File: src/rtl/sum_pipe_addsub_if.sv
// Valid/ready operand and result bundle for the pipelined add/sub unit.
// The master drives operands and consumes results; the slave is the adder.
interface sum_pipe_addsub_if #(
  parameter int WIDTH = 16
);
  logic             in_valid;
  logic             in_ready;
  logic [WIDTH-1:0] a;
  logic [WIDTH-1:0] b;
  logic             cin;
  logic [1:0]       op;
  logic             out_valid;
  logic             out_ready;
  logic [WIDTH-1:0] sum;
  logic             cout;
  logic             ovf;
  logic             zero;

  modport master (
    output in_valid, a, b, cin, op, out_ready,
    input  in_ready, out_valid, sum, cout, ovf, zero
  );

  modport slave (
    input  in_valid, a, b, cin, op, out_ready,
    output in_ready, out_valid, sum, cout, ovf, zero
  );
endinterface

File: src/rtl/sum_pipe_addsub.sv
// Pipelined add / increment-add / subtract / subtract-with-borrow.
// The carry chain is cut into CHUNK-bit segments, one register stage each.
module sum_pipe_addsub #(
  parameter int WIDTH = 16,
  parameter int CHUNK = 4
) (
  input logic              clk,
  input logic              rst,
  sum_pipe_addsub_if.slave bus
);
  localparam int STAGES = WIDTH / CHUNK;
  localparam int LAST   = STAGES - 1;

  function automatic logic [CHUNK:0] add_chunk(
    input logic [CHUNK-1:0] x,
    input logic [CHUNK-1:0] y,
    input logic             c
  );
    return {1'b0, x} + {1'b0, y} + {{CHUNK{1'b0}}, c};
  endfunction

  function automatic logic [WIDTH-1:0] put_chunk(
    input logic [WIDTH-1:0] s,
    input int               idx,
    input logic [CHUNK-1:0] c
  );
    logic [WIDTH-1:0] r;
    r = s;
    r[idx*CHUNK +: CHUNK] = c;
    return r;
  endfunction

  logic             w_en;
  logic [WIDTH-1:0] w_b_eff;
  logic             w_cin_eff;

  logic [WIDTH-1:0] r_a_p0;
  logic [WIDTH-1:0] r_b_p0;
  logic             r_c_p0;
  logic             r_vld_p0;

  logic [WIDTH-1:0] r_a_pn   [STAGES];
  logic [WIDTH-1:0] r_b_pn   [STAGES];
  logic [WIDTH-1:0] r_sum_pn [STAGES];
  logic             r_cy_pn  [STAGES];
  logic             r_vld_pn [STAGES];
  logic             r_cmsb;

  logic [WIDTH-1:0] w_a_src [STAGES];
  logic [WIDTH-1:0] w_b_src [STAGES];
  logic [WIDTH-1:0] w_s_src [STAGES];
  logic             w_c_src [STAGES];
  logic             w_v_src [STAGES];
  logic [CHUNK:0]   w_add   [STAGES];
  logic [WIDTH-1:0] w_s_nxt [STAGES];
  logic             w_cmsb;

  // One enable for the whole pipe: it only stalls when the result is blocked.
  assign w_en         = ~r_vld_pn[LAST] | bus.out_ready;
  assign bus.in_ready = w_en;

  assign w_b_eff   = bus.op[1] ? ~bus.b : bus.b;
  assign w_cin_eff = (bus.op == 2'b01 || bus.op == 2'b10) ? 1'b1 : bus.cin;

  // ---- acceptance register: conditioned operands ----
  always_ff @(posedge clk or posedge rst) begin
    if (rst) begin
      r_a_p0   <= '0;
      r_b_p0   <= '0;
      r_c_p0   <= 1'b0;
      r_vld_p0 <= 1'b0;
    end else if (w_en) begin
      r_a_p0   <= bus.a;
      r_b_p0   <= w_b_eff;
      r_c_p0   <= w_cin_eff;
      r_vld_p0 <= bus.in_valid;
    end
  end

  assign w_a_src[0] = r_a_p0;
  assign w_b_src[0] = r_b_p0;
  assign w_s_src[0] = '0;
  assign w_c_src[0] = r_c_p0;
  assign w_v_src[0] = r_vld_p0;

  for (genvar k = 1; k < STAGES; k++) begin : g_link
    assign w_a_src[k] = r_a_pn[k-1];
    assign w_b_src[k] = r_b_pn[k-1];
    assign w_s_src[k] = r_sum_pn[k-1];
    assign w_c_src[k] = r_cy_pn[k-1];
    assign w_v_src[k] = r_vld_pn[k-1];
  end

  for (genvar k = 0; k < STAGES; k++) begin : g_add
    assign w_add[k]   = add_chunk(w_a_src[k][k*CHUNK +: CHUNK],
                                  w_b_src[k][k*CHUNK +: CHUNK],
                                  w_c_src[k]);
    assign w_s_nxt[k] = put_chunk(w_s_src[k], k, w_add[k][CHUNK-1:0]);
  end

  // Carry into the MSB recovered from the MSB sum bit and its two addend bits.
  assign w_cmsb = w_add[LAST][CHUNK-1] ^ w_a_src[LAST][WIDTH-1] ^ w_b_src[LAST][WIDTH-1];

  // ---- chunk stages: stage k registers its partial sum and carry ----
  always_ff @(posedge clk or posedge rst) begin
    if (rst) begin
      for (int k = 0; k < STAGES; k++) begin
        r_a_pn[k]   <= '0;
        r_b_pn[k]   <= '0;
        r_sum_pn[k] <= '0;
        r_cy_pn[k]  <= 1'b0;
        r_vld_pn[k] <= 1'b0;
      end
      r_cmsb <= 1'b0;
    end else if (w_en) begin
      for (int k = 0; k < STAGES; k++) begin
        r_a_pn[k]   <= w_a_src[k];
        r_b_pn[k]   <= w_b_src[k];
        r_sum_pn[k] <= w_s_nxt[k];
        r_cy_pn[k]  <= w_add[k][CHUNK];
        r_vld_pn[k] <= w_v_src[k];
      end
      r_cmsb <= w_cmsb;
    end
  end

  // ---- output: last stage register drives the result bus ----
  assign bus.out_valid = r_vld_pn[LAST];
  assign bus.sum       = r_sum_pn[LAST];
  assign bus.cout      = r_cy_pn[LAST];
  assign bus.ovf       = r_cmsb ^ r_cy_pn[LAST];
  // Qualified by valid so the cleared output register does not report zero.
  assign bus.zero      = r_vld_pn[LAST] & (r_sum_pn[LAST] == '0);
endmodule

File: src/flat_wrapper.sv
// flat-port wrapper written by rule: the top's interface ports become plain ports
module sum_pipe_addsub_flat 
#(
  parameter int WIDTH = 16,
  parameter int CHUNK = 4
)
  (clk, rst, bus_in_valid, bus_a, bus_b, bus_cin, bus_op, bus_out_ready, bus_in_ready, bus_out_valid, bus_sum, bus_cout, bus_ovf, bus_zero);
  sum_pipe_addsub_if #(.WIDTH(WIDTH)) bus_i ();
  input logic clk;
  input logic rst;
  input wire logic [$bits(bus_i.in_valid)-1:0] bus_in_valid;
  input wire logic [$bits(bus_i.a)-1:0] bus_a;
  input wire logic [$bits(bus_i.b)-1:0] bus_b;
  input wire logic [$bits(bus_i.cin)-1:0] bus_cin;
  input wire logic [$bits(bus_i.op)-1:0] bus_op;
  input wire logic [$bits(bus_i.out_ready)-1:0] bus_out_ready;
  output wire logic [$bits(bus_i.in_ready)-1:0] bus_in_ready;
  output wire logic [$bits(bus_i.out_valid)-1:0] bus_out_valid;
  output wire logic [$bits(bus_i.sum)-1:0] bus_sum;
  output wire logic [$bits(bus_i.cout)-1:0] bus_cout;
  output wire logic [$bits(bus_i.ovf)-1:0] bus_ovf;
  output wire logic [$bits(bus_i.zero)-1:0] bus_zero;
  assign bus_i.in_valid = bus_in_valid;
  assign bus_i.a = bus_a;
  assign bus_i.b = bus_b;
  assign bus_i.cin = bus_cin;
  assign bus_i.op = bus_op;
  assign bus_i.out_ready = bus_out_ready;
  assign bus_in_ready = bus_i.in_ready;
  assign bus_out_valid = bus_i.out_valid;
  assign bus_sum = bus_i.sum;
  assign bus_cout = bus_i.cout;
  assign bus_ovf = bus_i.ovf;
  assign bus_zero = bus_i.zero;
  sum_pipe_addsub #(.WIDTH(WIDTH), .CHUNK(CHUNK)) u_core (.clk(clk), .rst(rst), .bus(bus_i));
endmodule
File: config.mk
export PLATFORM = ihp-sg13g2
export DESIGN_NAME = sum_pipe_addsub_flat
export DESIGN_NICKNAME = d
export VERILOG_FILES = /design/src/rtl/sum_pipe_addsub_if.sv /design/src/rtl/sum_pipe_addsub.sv /design/src/flat_wrapper.sv
export SDC_FILE = /design/constraint.sdc
export NUM_CORES = 1
export LEC_CHECK = 0
export ABC_AREA = 1
export BUFFER_PORTS_ARGS = -buffer_cell sg13g2_buf_1
export CAP_MARGIN = 20
export CORE_AREA = 22 22 168 171
export DETAILED_ROUTE_END_ITERATION = 12
export DIE_AREA = 0 0 190 193
export GPL_ROUTABILITY_DRIVEN = 0
export PLACE_DENSITY = 0.81
export REMOVE_ABC_BUFFERS = 1
export SETUP_SLACK_MARGIN = 0.5
export SLEW_MARGIN = 20
export SYNTH_ARGS = -nofsm -noshare
export SYNTH_HDL_FRONTEND = slang
export SYNTH_SLANG_ARGS = --single-unit
File: constraint.sdc
create_clock -name clk -period 2.6 [get_ports clk]
set_input_delay 0.26 -clock clk [delete_from_list [all_inputs] [get_ports clk]]
set_output_delay 0.26 -clock clk [all_outputs]
set_load 0.1 [all_outputs]
==> results.md, run 1 <==
* Status: complete, but fails checks
* Failing checks: fanout limit
* CP endpoint kind: primary output
* Hold Path Class: in2reg
* Max-cap violations at 0
* CTS max path bufs at 3
* Synthesis-to-finish area growth at 16.96%
* Unrepaired setup endpoints after global routing: false
* Pin count of the biggest net entering global routing at 17
* P_leak at 669.4 nW
* Global-route wire length before repair at 24.70 mm
* Post-DP HPWL at 11.38 mm
* CP Data Arrival Time at 1.60 ns
* Grt ovf at 0
* Die footprint at 0.03667 mm^2
* R2r setup slk at 1.07 ns
* Clock Tree Root: buf_8
* Clk Latency, worst-skew pair at 0.36 ns
* Syn Area/Cell at 20.48 um^2
* Die X at 190 um
* Share of cells above drive strength 1 at 11.96%
* Setup Viol. Count Final at 0
* Fin Hold WS at 0.07919 ns
* N_taps at 0
* Fin. max-slew vios at 0
* Part of the cycle the worst path needs at 71.55%
* Antenna Violating Nets Remaining at 0
* Ant diodes at 0
* Drt wl/cell at 23.67 um
* Non-Filler Instances at 644
* Clock transition at path regs at 0.02 ns
* Seq/Total Area, Yosys at 60.61%
* Setup CP Type: reg2out
* Peak VDD IR at 8.100 mV
* Starting Density at 49.22%
* Least-Margin Pin Slew at 0.4584 ns
* Largest area contributor in the netlist: dfrbpq_1
* Chip height at 193 um
* Postcts setup bufs at 0
* Worst setup SP type: flip-flop
* Metal3 Routed Length at 6.315 mm
* Final nets at 682
* Yosys top cell area share at 60.61%
* Sum Neg Setup Slack at 0 ns
* WHS Path Cells at 3
* DRT Metal2 WL at 8.817 mm
* Synthesized cell area at 0.01059 mm^2
* DR vias/cell at 5.696
* Max Fclk at 537.6 MHz
* Worst Path Required at 2.34 ns
* IO Pins at 60
* Initial drt markers at 160
* Final core utilization at 57.57%
* Worst-case clock skew at 0.006012 ns
* Pwr dens at 714.9 mW/mm^2
* GRT Util Overall at 5.826%
* Worst reg-to-reg path cell count at 8
* Synthesis Warnings at 1
* Total Power at 8.854 mW
* Clk sinks at 131
* IO buf count at 59
* WL final at 15.24 mm
* Vias in the first global route at 4018
* Final Hold Viols at 0
* H-tree levels at 5
* Cells after DPL at 592
* TritonRoute pass-1 iters at 4
* Cts hold-fix bufs at 0
* Pins over their fanout limit at 1
* DR DRC count at 0
* Worst slew margin at 81.72%
* Synth top area cells: dfrbpq_1 (61%), mux2_1 (8.6%), nand2_1 (4.0%)
* Post-cts sizing count at 0
* Synth Instances at 517
* FF+latch count, synth at 131
* Num CTS Buffers at 49
* Initial antenna violation count at 0
* Cell Rows at 39
* CTS tree: done
* Metal4 wire length at 111 um
* Cell variety after synth at 25
* Minimum clock period at 1.860 ns
* Maximum fanout along the worst path at 3
* Vias at 3668
* Core footprint at 0.02151 mm^2
## through the flow
step	area, um^2	setup slack, ns
after floorplan	10020	-4.096
after global placement	10860	1.064
after detailed placement	10860	0.9945
after CTS	12390	0.6772
after global routing	12390	0.6376
final	12390	0.7398
## synthesized netlist by cell type, drive strengths merged
master    n
nor3      1
nand2    76
a21oi    38
a22oi     5
nor2b     2
buf      41
xor2     13
inv      33
nand3     9
xnor2    29
nand4     1
nor2     41
dfrbpq  131
nor4      2
o21ai    39
nand2b    4
mux2     52
## worst max-delay path: stages, from the launching register on
cell,delay [ns]
dfrbpq_1,0.18
nor4_1,0.29
nand4_1,0.21
nor4_1,0.17
buf_1,0.39
## area by class of cell
type / count / area [um^2]
Inverter: 33 / 192.3
Timing Repair Buffer: 116 / 841.9
Multi-Input combinational cell: 312 / 3413
Clock inverter: 3 / 16.33
Fill cell: 1078 / 9126
Sequential cell: 131 / 6418
Clock buffer: 49 / 1504
## cell usage in the layout (no fill, tap or decap), drive strengths merged, types with 13 or more instances in the layout
| cell type | netlist | layout |
|---|---|---|
| dfrbpq | 131 | 131 |
| nand2 | 76 | 76 |
| mux2 | 52 | 52 |
| inv | 33 | 36 |
| a21oi | 38 | 38 |
| xnor2 | 29 | 29 |
| o21ai | 39 | 39 |
| nor2 | 41 | 41 |
| buf | 41 | 165 |
| xor2 | 13 | 13 |
## state kept, by name (all words and copies together), names as in the netlist
register	flops
u_core.bus.cout	1
u_core.bus.out_valid	1
u_core.bus.sum	16
u_core.r_a_p0	16
u_core.r_a_pn	24
u_core.r_b_p0	16
u_core.r_b_pn	24
u_core.r_c_p0	1
u_core.r_cmsb	1
u_core.r_cy_pn	3
u_core.r_sum_pn	24
u_core.r_vld_p0	1
u_core.r_vld_pn	3
## report_power, final
group          internal, mW  switching, mW
clock                  1.82          0.712
combinational         0.772           1.28
sequential             3.92          0.342
total                  6.52           2.34
## logic make-up (layout without fill, tap and decap cells)
family / count (synthesis) / count (layout) / share of synthesized area (%)
and+or+nand+nor: 136 / 136 / 10.42
buffers and inverters: 74 / 201 / 7.163
muxes: 52 / 52 / 8.945
DFF: 131 / 131 / 60.61
xor gates and xnor gates: 42 / 42 / 5.757
AOI/OAI and AO/OA: 82 / 82 / 7.109
## final timing paths
kind / startpoint / to
max: u_core.bus.sum[4] / bus_zero
min: bus_a[12] / u_core.r_a_p0[12]
max reg2reg: u_core.bus.out_valid / u_core.r_b_p0[14]
min reg2reg: u_core.r_b_p0[4] / u_core.r_b_p0[4]
max in group asynchronous: rst / u_core.r_a_p0[1]
min in group asynchronous: rst / u_core.bus.sum[11]
## per-layer routing
layer   part of all wire [%]  GRT usage (%)
Metal3                    41          8.923
Metal5                     0              0
Metal2                    58          15.15
Metal4                  0.73              0
No activity file was read; power rests on OpenSTA's default activity.
==> run 2, diff against run 1 <==
--- a/config.mk
+++ b/config.mk
@@ -5,12 +5,12 @@
 export SDC_FILE = /design/constraint.sdc
 export NUM_CORES = 1
 export LEC_CHECK = 0
-export ABC_AREA = 1
+export ABC_AREA = 0
 export BUFFER_PORTS_ARGS = -buffer_cell sg13g2_buf_1
 export CAP_MARGIN = 20
-export CORE_AREA = 22 22 168 171
+export CORE_AREA = 22 22 167 170
 export DETAILED_ROUTE_END_ITERATION = 12
-export DIE_AREA = 0 0 190 193
+export DIE_AREA = 0 0 189 192
 export GPL_ROUTABILITY_DRIVEN = 0
 export PLACE_DENSITY = 0.81
 export REMOVE_ABC_BUFFERS = 1
==> constraint.sdc (replaced) <==
create_clock -name clk -period 1.6 [get_ports clk]
set_input_delay 0.16 -clock clk [delete_from_list [all_inputs] [get_ports clk]]
set_output_delay 0.16 -clock clk [all_outputs]
set_load 0.1 [all_outputs]
==> results.md, run 2 <==
* R2r setup slk at 0.55 ns (-0.52 ns)
* Synth Instances at 462 (-11%)
* Global-route wire length before repair at 27.22 mm (+10%)
* Max Fclk at 678.5 MHz
* Most common cell after layout, fill and taps aside: dfrbpq_1
* IO Pins at 60 (unchanged)
* Core footprint at 0.02075 mm^2 (-3.5%)
* Pins over their fanout limit at 1 (unchanged)
* Pin count of the biggest net entering global routing at 17 (unchanged)
* Vias at 3792 (+3.4%)
* CP Data Arrival Time at 1.31 ns (-0.29 ns)
* Fill count at 930 (-14%)
* Sum Neg Setup Slack at 0 ns (unchanged)
* DR vias/cell at 6.077 (+6.7%)
* Peak VDD IR at 11.31 mV (+40%)
* Worst reg-to-reg path cell count at 9 (+1)
* Multi-input gate area at 0.003738 mm^2 (+9.5%)
* Metal4 wire length at 81 um (-27%)
* Unrepaired setup endpoints after global routing: true
* Final core utilization at 64.01% (+6.4 points)
* Starting Density at 50.67% (+1.4 points)
* Share of cells above drive strength 1 at 18.43% (+6.5 points)
* FF-to-FF End: u_core.r_a_pn[57]
* Sequential cell area at 0.006421 mm^2 (about the same)
* GRT Util Overall at 6.461% (+0.63 points)
* Top routing layer used: Metal4
* Synth Flop Type: dfrbpq_1
* R2R Path Start: u_core.bus.out_valid
* Antenna Violating Nets Remaining at 0 (unchanged)
* Synthesis-to-finish area growth at 26.33%
* Fin. max-slew vios at 0 (unchanged)
* Minimum clock period at 1.474 ns
* Final Instance Area at 0.01329 mm^2 (+7.3%)
* Worst-case clock skew at 0.003742 ns (-0.002270 ns)
* Maximum fanout along the worst path at 3 (unchanged)
* Pre-CTS setup slack at 0.3796 ns (-0.6149 ns)
* Clock Tree Root: buf_8
* Num CTS Buffers at 49 (unchanged)
* Initial antenna violation count at 0 (unchanged)
* Post-synth top cells: dfrbpq_1 (131), mux2_1 (94), xnor2_1 (34), nor2_1 (29), nand2_1 (27)
* Worst setup SP type: flip-flop
* Failing checks: fanout limit
* WHS Path Cells at 3 (unchanged)
* Clk sinks at 131 (unchanged)
* Die X at 189 um (-0.53%)
* CP endpoint kind: primary output
* Syn Area/Cell at 22.76 um^2 (+11%)
* Setup CP Type: reg2out
* Synth top area cells: dfrbpq_1 (61%), mux2_1 (16%), xnor2_1 (4.7%)
* WHS Endpoint: u_core.r_b_p0[4]
* Part of the cycle the worst path needs at 92.12%
* Final Hold Viols at 0 (unchanged)
* Clock transition at path regs at 0.02 ns (about the same)
* Total Power at 15.20 mW (+72%)
* Top Registers: u_core.r_a_pn x24, u_core.r_b_pn x24, u_core.r_sum_pn x24
* WL final at 16.91 mm (+11%)
* Max-cap violations at 0 (unchanged)
* CTS tree: done
* Seq/Total Area, Yosys at 61.03% (+0.42 points)
* IO buf count at 59 (unchanged)
* Metal3 Routed Length at 6.925 mm (+9.7%)
* Synthesized cell area at 0.01052 mm^2 (-0.69%)
* Status: complete, but fails checks
* Yosys top cell area share at 61.03% (+0.42 points)
* Least-Margin Pin Slew at 0.2370 ns (-0.2215 ns)
* Post-DP HPWL at 11.71 mm (+3.0%)
* Worst Setup SP: u_core.bus.sum[14]
* Initial drt markers at 169 (+5.6%)
* DR DRC count at 0 (unchanged)
* Worst Path Required at 1.44 ns (-0.90 ns)
* Worst slew margin at 90.55% (+8.8 points)
* H-tree levels at 5 (unchanged)
* Die footprint at 0.03629 mm^2 (-1.0%)
* Leading cell type by number of instances after synthesis: dfrbpq_1
* Hold Path Class: in2reg
* Hold Path Origin: bus_b[4]
* Commonest non-fill, non-tap cells in the layout: dfrbpq_1 (129), mux2_1 (94), buf_1 (74), buf_8 (37), xnor2_1 (34)
* Dpl cell area at 0.01101 mm^2 (+1.3%)
* Drt wl/cell at 27.10 um (+14%)
* TritonRoute pass-1 iters at 4 (unchanged)
* CTS max path bufs at 3 (unchanged)
* Ant diodes at 0 (unchanged)
* Fin worst setup slack at 0.1261 ns (-0.6137 ns)
* Final nets at 662 (-2.9%)
* DRT Metal2 WL at 9.904 mm (+12%)
* Setup Viol. Count Final at 0 (unchanged)
* Pwr dens at 1144 mW/mm^2 (+60%)
* P_leak at 592.4 nW (-11%)
* Cell Rows at 38 (-2.6%)
* Synthesis Warnings at 1 (unchanged)
* FF+latch count, synth at 131 (unchanged)
* Vias in the first global route at 4116 (+2.4%)
* Largest area contributor in the netlist: dfrbpq_1
* Clk Latency, worst-skew pair at 0.36 ns (about the same)
* Chip height at 192 um (-0.52%)
* Cell variety after synth at 27 (+8.0%)
* N_taps at 0 (unchanged)
* Grt ovf at 0 (unchanged)
[run 2: cell types whose count changed after synthesis, sizes merged, moves of 9 or more]
cell	change
o21ai	-15
inv	-29
mux2	+43
nand2	-49
a21oi	-11
nor2	-9
[run 2: area by class of cell]
type,instances,share of cell area (%)
Inverter,4,0.2458
Clock inverter,3,0.1229
Clock buffer,49,11.32
Sequential cell,131,48.33
Timing Repair Buffer,148,11.84
Multi-Input combinational cell,289,28.13
[run 2: where the power goes]
group | internal, mW | switching, mW
registers | 6.42 | 0.739
clock network | 2.96 | 1.18
logic | 1.79 | 2.10
total | 11.2 | 4.03
[run 2: logic make-up (layout without fill, tap and decap cells)]
group | count (synthesis) | count (layout) | synth area share [%]
compound gates | 61 | 61 | 5.708
xor+xnor | 48 | 48 | 6.625
buf+inv | 42 | 204 | 3.641
flops | 131 | 131 | 61.03
mux | 95 | 95 | 16.41
simple gates | 85 | 85 | 6.591
[run 2: timing repair]
| item | CTS | global route |
|---|---|---|
| pin swaps | 2 | 6 |
| endpoints found under the hold margin | 24 | 0 |
| setup buffers | 7 | 4 |
| endpoints found under the setup margin | 98 | 82 |
| hold buffers | 24 | 0 |
| resized for setup | 44 | 25 |
[run 2: routing by layer]
layer   global-route usage, %  up-vias
Metal1                      -     2015
Metal3                  9.513       34
Metal4                      0        0
Metal5                      0        -
Metal2                  17.31     1743
[run 2: worst max-delay path by stage]
stage | cells after the start | slack (ns) | endpoint
3_5_place_dp | 6 | 0.38 | u_core.r_vld_p0
2_1_floorplan | 1 | -1.01 | u_core.bus.cout
4_1_cts | 4 | 0.12 | bus_zero
5_1_grt | 4 | 0.03 | bus_zero
6_report | 4 | 0.13 | bus_zero
3_3_place_gp | 4 | 0.38 | bus_zero
[run 2: through the flow]
step,hold WS (ns),std cells
3_3_place_gp,0.2722,537
4_1_cts,0.003562,620
2_1_floorplan,0.2624,424
5_1_grt,0.001258,624
6_report,0.01100,624
3_5_place_dp,0.2785,537
[run 2: worst max-delay path: stages, from the launching register on]
cell and delay (ns):
dfrbpq_1 0.19, nor4_1 0.18, nand4_1 0.23, nor4_2 0.19
buf_8 0.16
==> run 3, diff against run 2 <==
--- a/config.mk
+++ b/config.mk
@@ -12,7 +12,7 @@
 export DETAILED_ROUTE_END_ITERATION = 12
 export DIE_AREA = 0 0 189 192
 export GPL_ROUTABILITY_DRIVEN = 0
-export PLACE_DENSITY = 0.81
+export PLACE_DENSITY_LB_ADDON = 0.05
 export REMOVE_ABC_BUFFERS = 1
 export SETUP_SLACK_MARGIN = 0.5
 export SLEW_MARGIN = 20
==> results.md, run 3 (synthesis results as in run 2) <==
* Setup Viol. Count Final at 0 (unchanged)
* Comb pwr share at 25.2% (-0.4 points)
* GRT Util Overall at 6.228% (-0.23 points)
* Initial drt markers at 128 (-24%)
* Fin. max-slew vios at 0 (unchanged)
* Chip height at 192 um (unchanged)
* Clock Tree Root: buf_8
* Failing checks: fanout limit
* Part of the cycle the worst path needs at 85.43% (-6.7 points)
* Synthesis-to-finish area growth at 25.83%
* Max Fclk at 731.6 MHz (+7.8%)
* Max-cap violations at 0 (unchanged)
* Vias in the first global route at 4088 (-0.68%)
* Worst slew margin at 82.24% (-8.3 points)
* Maximum fanout along the worst path at 3 (unchanged)
* Clock transition at path regs at 0.02 ns (about the same)
* H-tree levels at 5 (unchanged)
* CTS max path bufs at 3 (unchanged)
* Unrepaired setup endpoints after global routing: true
* CP endpoint kind: primary output
* Final core utilization at 63.76% (-0.25 points)
* Status: complete, but fails checks
* Hold Path Class: in2reg
* Final Hold Viols at 0 (unchanged)
* Pin count of the biggest net entering global routing at 17 (unchanged)
* P_sw at 3.899 mW (-3.2%)
* Fill count at 952 (+2.4%)
* Die X at 189 um (unchanged)
* R2r setup slk at 0.58 ns (+0.03 ns)
* IO Pins at 60 (unchanged)
* Total Power at 15.02 mW (-1.1%)
* DR vias/cell at 5.862 (-3.5%)
* P_leak at 591.0 nW (-0.25%)
* Final Instance Area at 0.01323 mm^2 (-0.40%)
* Cell Rows at 38 (unchanged)
* N_taps at 0 (unchanged)
* Multi-input gate area at 0.003759 mm^2 (+0.58%)
* Clk Latency, worst-skew pair at 0.37 ns (about the same)
* Dpl cell area at 0.01103 mm^2 (+0.18%)
* Grt ovf at 0 (unchanged)
* Commonest non-fill, non-tap cells in the layout: dfrbpq_1 (128), mux2_1 (94), buf_1 (82)
* TritonRoute pass-1 iters at 4 (unchanged)
* Minimum clock period at 1.367 ns (-0.1069 ns)
* CP Data Arrival Time at 1.21 ns (-0.10 ns)
* Antenna Violating Nets Remaining at 0 (unchanged)
* Int Pwr at 11.13 mW (-0.40%)
* Num CTS Buffers at 49 (unchanged)
* WL final at 16.05 mm (-5.1%)
* Pins over their fanout limit at 1 (unchanged)
* Least-Margin Pin Slew at 0.4453 ns (+0.2083 ns)
* Fin Hold WS at 0.01492 ns (+0.003919 ns)
* Seq pwr share at 47.3% (+0.2 points)
* Share of cells above drive strength 1 at 17.76% (-0.67 points)
* Pwr dens at 1135 mW/mm^2 (-0.75%)
* IO buf count at 59 (unchanged)
* Worst setup SP type: flip-flop
* Post-DP HPWL at 11.37 mm (-2.9%)
* Setup CP Type: reg2out
* Vias at 3664 (-3.4%)
* Ant diodes at 0 (unchanged)
* Peak VDD IR at 12.79 mV (+13%)
* CTS tree: done
* Worst Path Required at 1.44 ns (about the same)
* Top Registers: u_core.r_a_pn x24, u_core.r_b_pn x24, u_core.r_sum_pn x24
* Die footprint at 0.03629 mm^2 (unchanged)
* Most common cell after layout, fill and taps aside: dfrbpq_1
* Initial antenna violation count at 0 (unchanged)
* Worst-case clock skew at 0.01071 ns (+0.006965 ns)
* Sequential cell area at 0.006423 mm^2 (about the same)
* Final nets at 663 (+0.15%)
* Starting Density at 50.67% (unchanged)
* Clock power share at 27.5% (+0.2 points)
* Clk sinks at 131 (unchanged)
* Global-route wire length before repair at 25.87 mm (-5.0%)
* Sum Neg Setup Slack at 0 ns (unchanged)
* Net Sw Frac at 25.95% (-0.55 points)
* Core footprint at 0.02075 mm^2 (unchanged)
* DR DRC count at 0 (unchanged)
* Drt wl/cell at 25.68 um (-5.3%)
==> run 3: changes by cell type in the layout (fill, tap and decap cells not counted) <==
cell / before / now
dfrbpq_1: 129 / 128
buf_2: 33 / 34
dfrbpq_2: 2 / 3
buf_8: 37 / 34
nor4_2: 2 / 4
buf_4: 11 / 6
buf_1: 74 / 82
nor4_1: 4 / 2
==> run 3: metal layers <==
layer | routed length, um | track usage (%) | up-vias
Metal5 | 0 | 0 | -
Metal4 | 148 | 0 | 0
Metal3 | 7119 | 10.07 | 23
Metal2 | 8778 | 15.49 | 1628
Metal1 | - | - | 2013
==> run 3: area by class of cell <==
type                            count  area share (%)
Clock buffer                       49           11.37
Timing Repair Buffer              149           11.31
Sequential cell                   131           48.54
Clock inverter                      3          0.1234
Inverter                            4          0.2468
Multi-Input combinational cell    289           28.41
==> run 3: worst paths after layout <==
path,startpoint,to,cells past startpoint
worst max-delay path,u_core.bus.sum[7],bus_zero,4
worst min-delay path,bus_b[0],u_core.r_b_p0[0],3
worst max register to register,u_core.r_b_pn[41],u_core.r_cy_pn[1],6
worst min register to register,u_core.r_sum_pn[37],u_core.r_sum_pn[37],2
max in group asynchronous,rst,u_core.r_a_pn[62],4
min in group asynchronous,rst,u_core.r_b_pn[56],3
==> run 3: power by group through the flow <==
stage / combinational [mW] / sequential, mW / clock (mW)
2_1_floorplan: 2.34 / 7.70 / 0
3_3_place_gp: 3.51 / 7.09 / 0
3_5_place_dp: 3.57 / 7.12 / 0
4_1_cts: 3.76 / 7.12 / 4.18
5_1_grt: 4.11 / 7.26 / 4.34
6_report: 3.79 / 7.10 / 4.13
==> run 3: stage by stage <==
| stage | setup slack, ns | std cells |
|---|---|---|
| after floorplan | -1.007 | 424 |
| after global placement | 0.4203 | 542 |
| after detailed placement | 0.3858 | 542 |
| after CTS | 0.1050 | 622 |
| after global routing | 0.1194 | 625 |
| final | 0.2331 | 625 |
==> run 3: what timing repair did <==
item / 4_1_cts / 5_1_grt
gates resized for setup: 37 / 23
pin swaps: 4 / 6
hold endpoints to repair: 24 / 0
hold buffers: 24 / 0
setup buffers: 4 / 3
gates cloned: 0 / 0
setup endpoints to repair: 93 / 73
==> run 3: worst max-delay path, cell delays in order (launching register included) <==
cell and delay (ns):
dfrbpq_1 0.20, nor4_2 0.16, nand4_1 0.18, nor4_2 0.15
buf_8 0.15
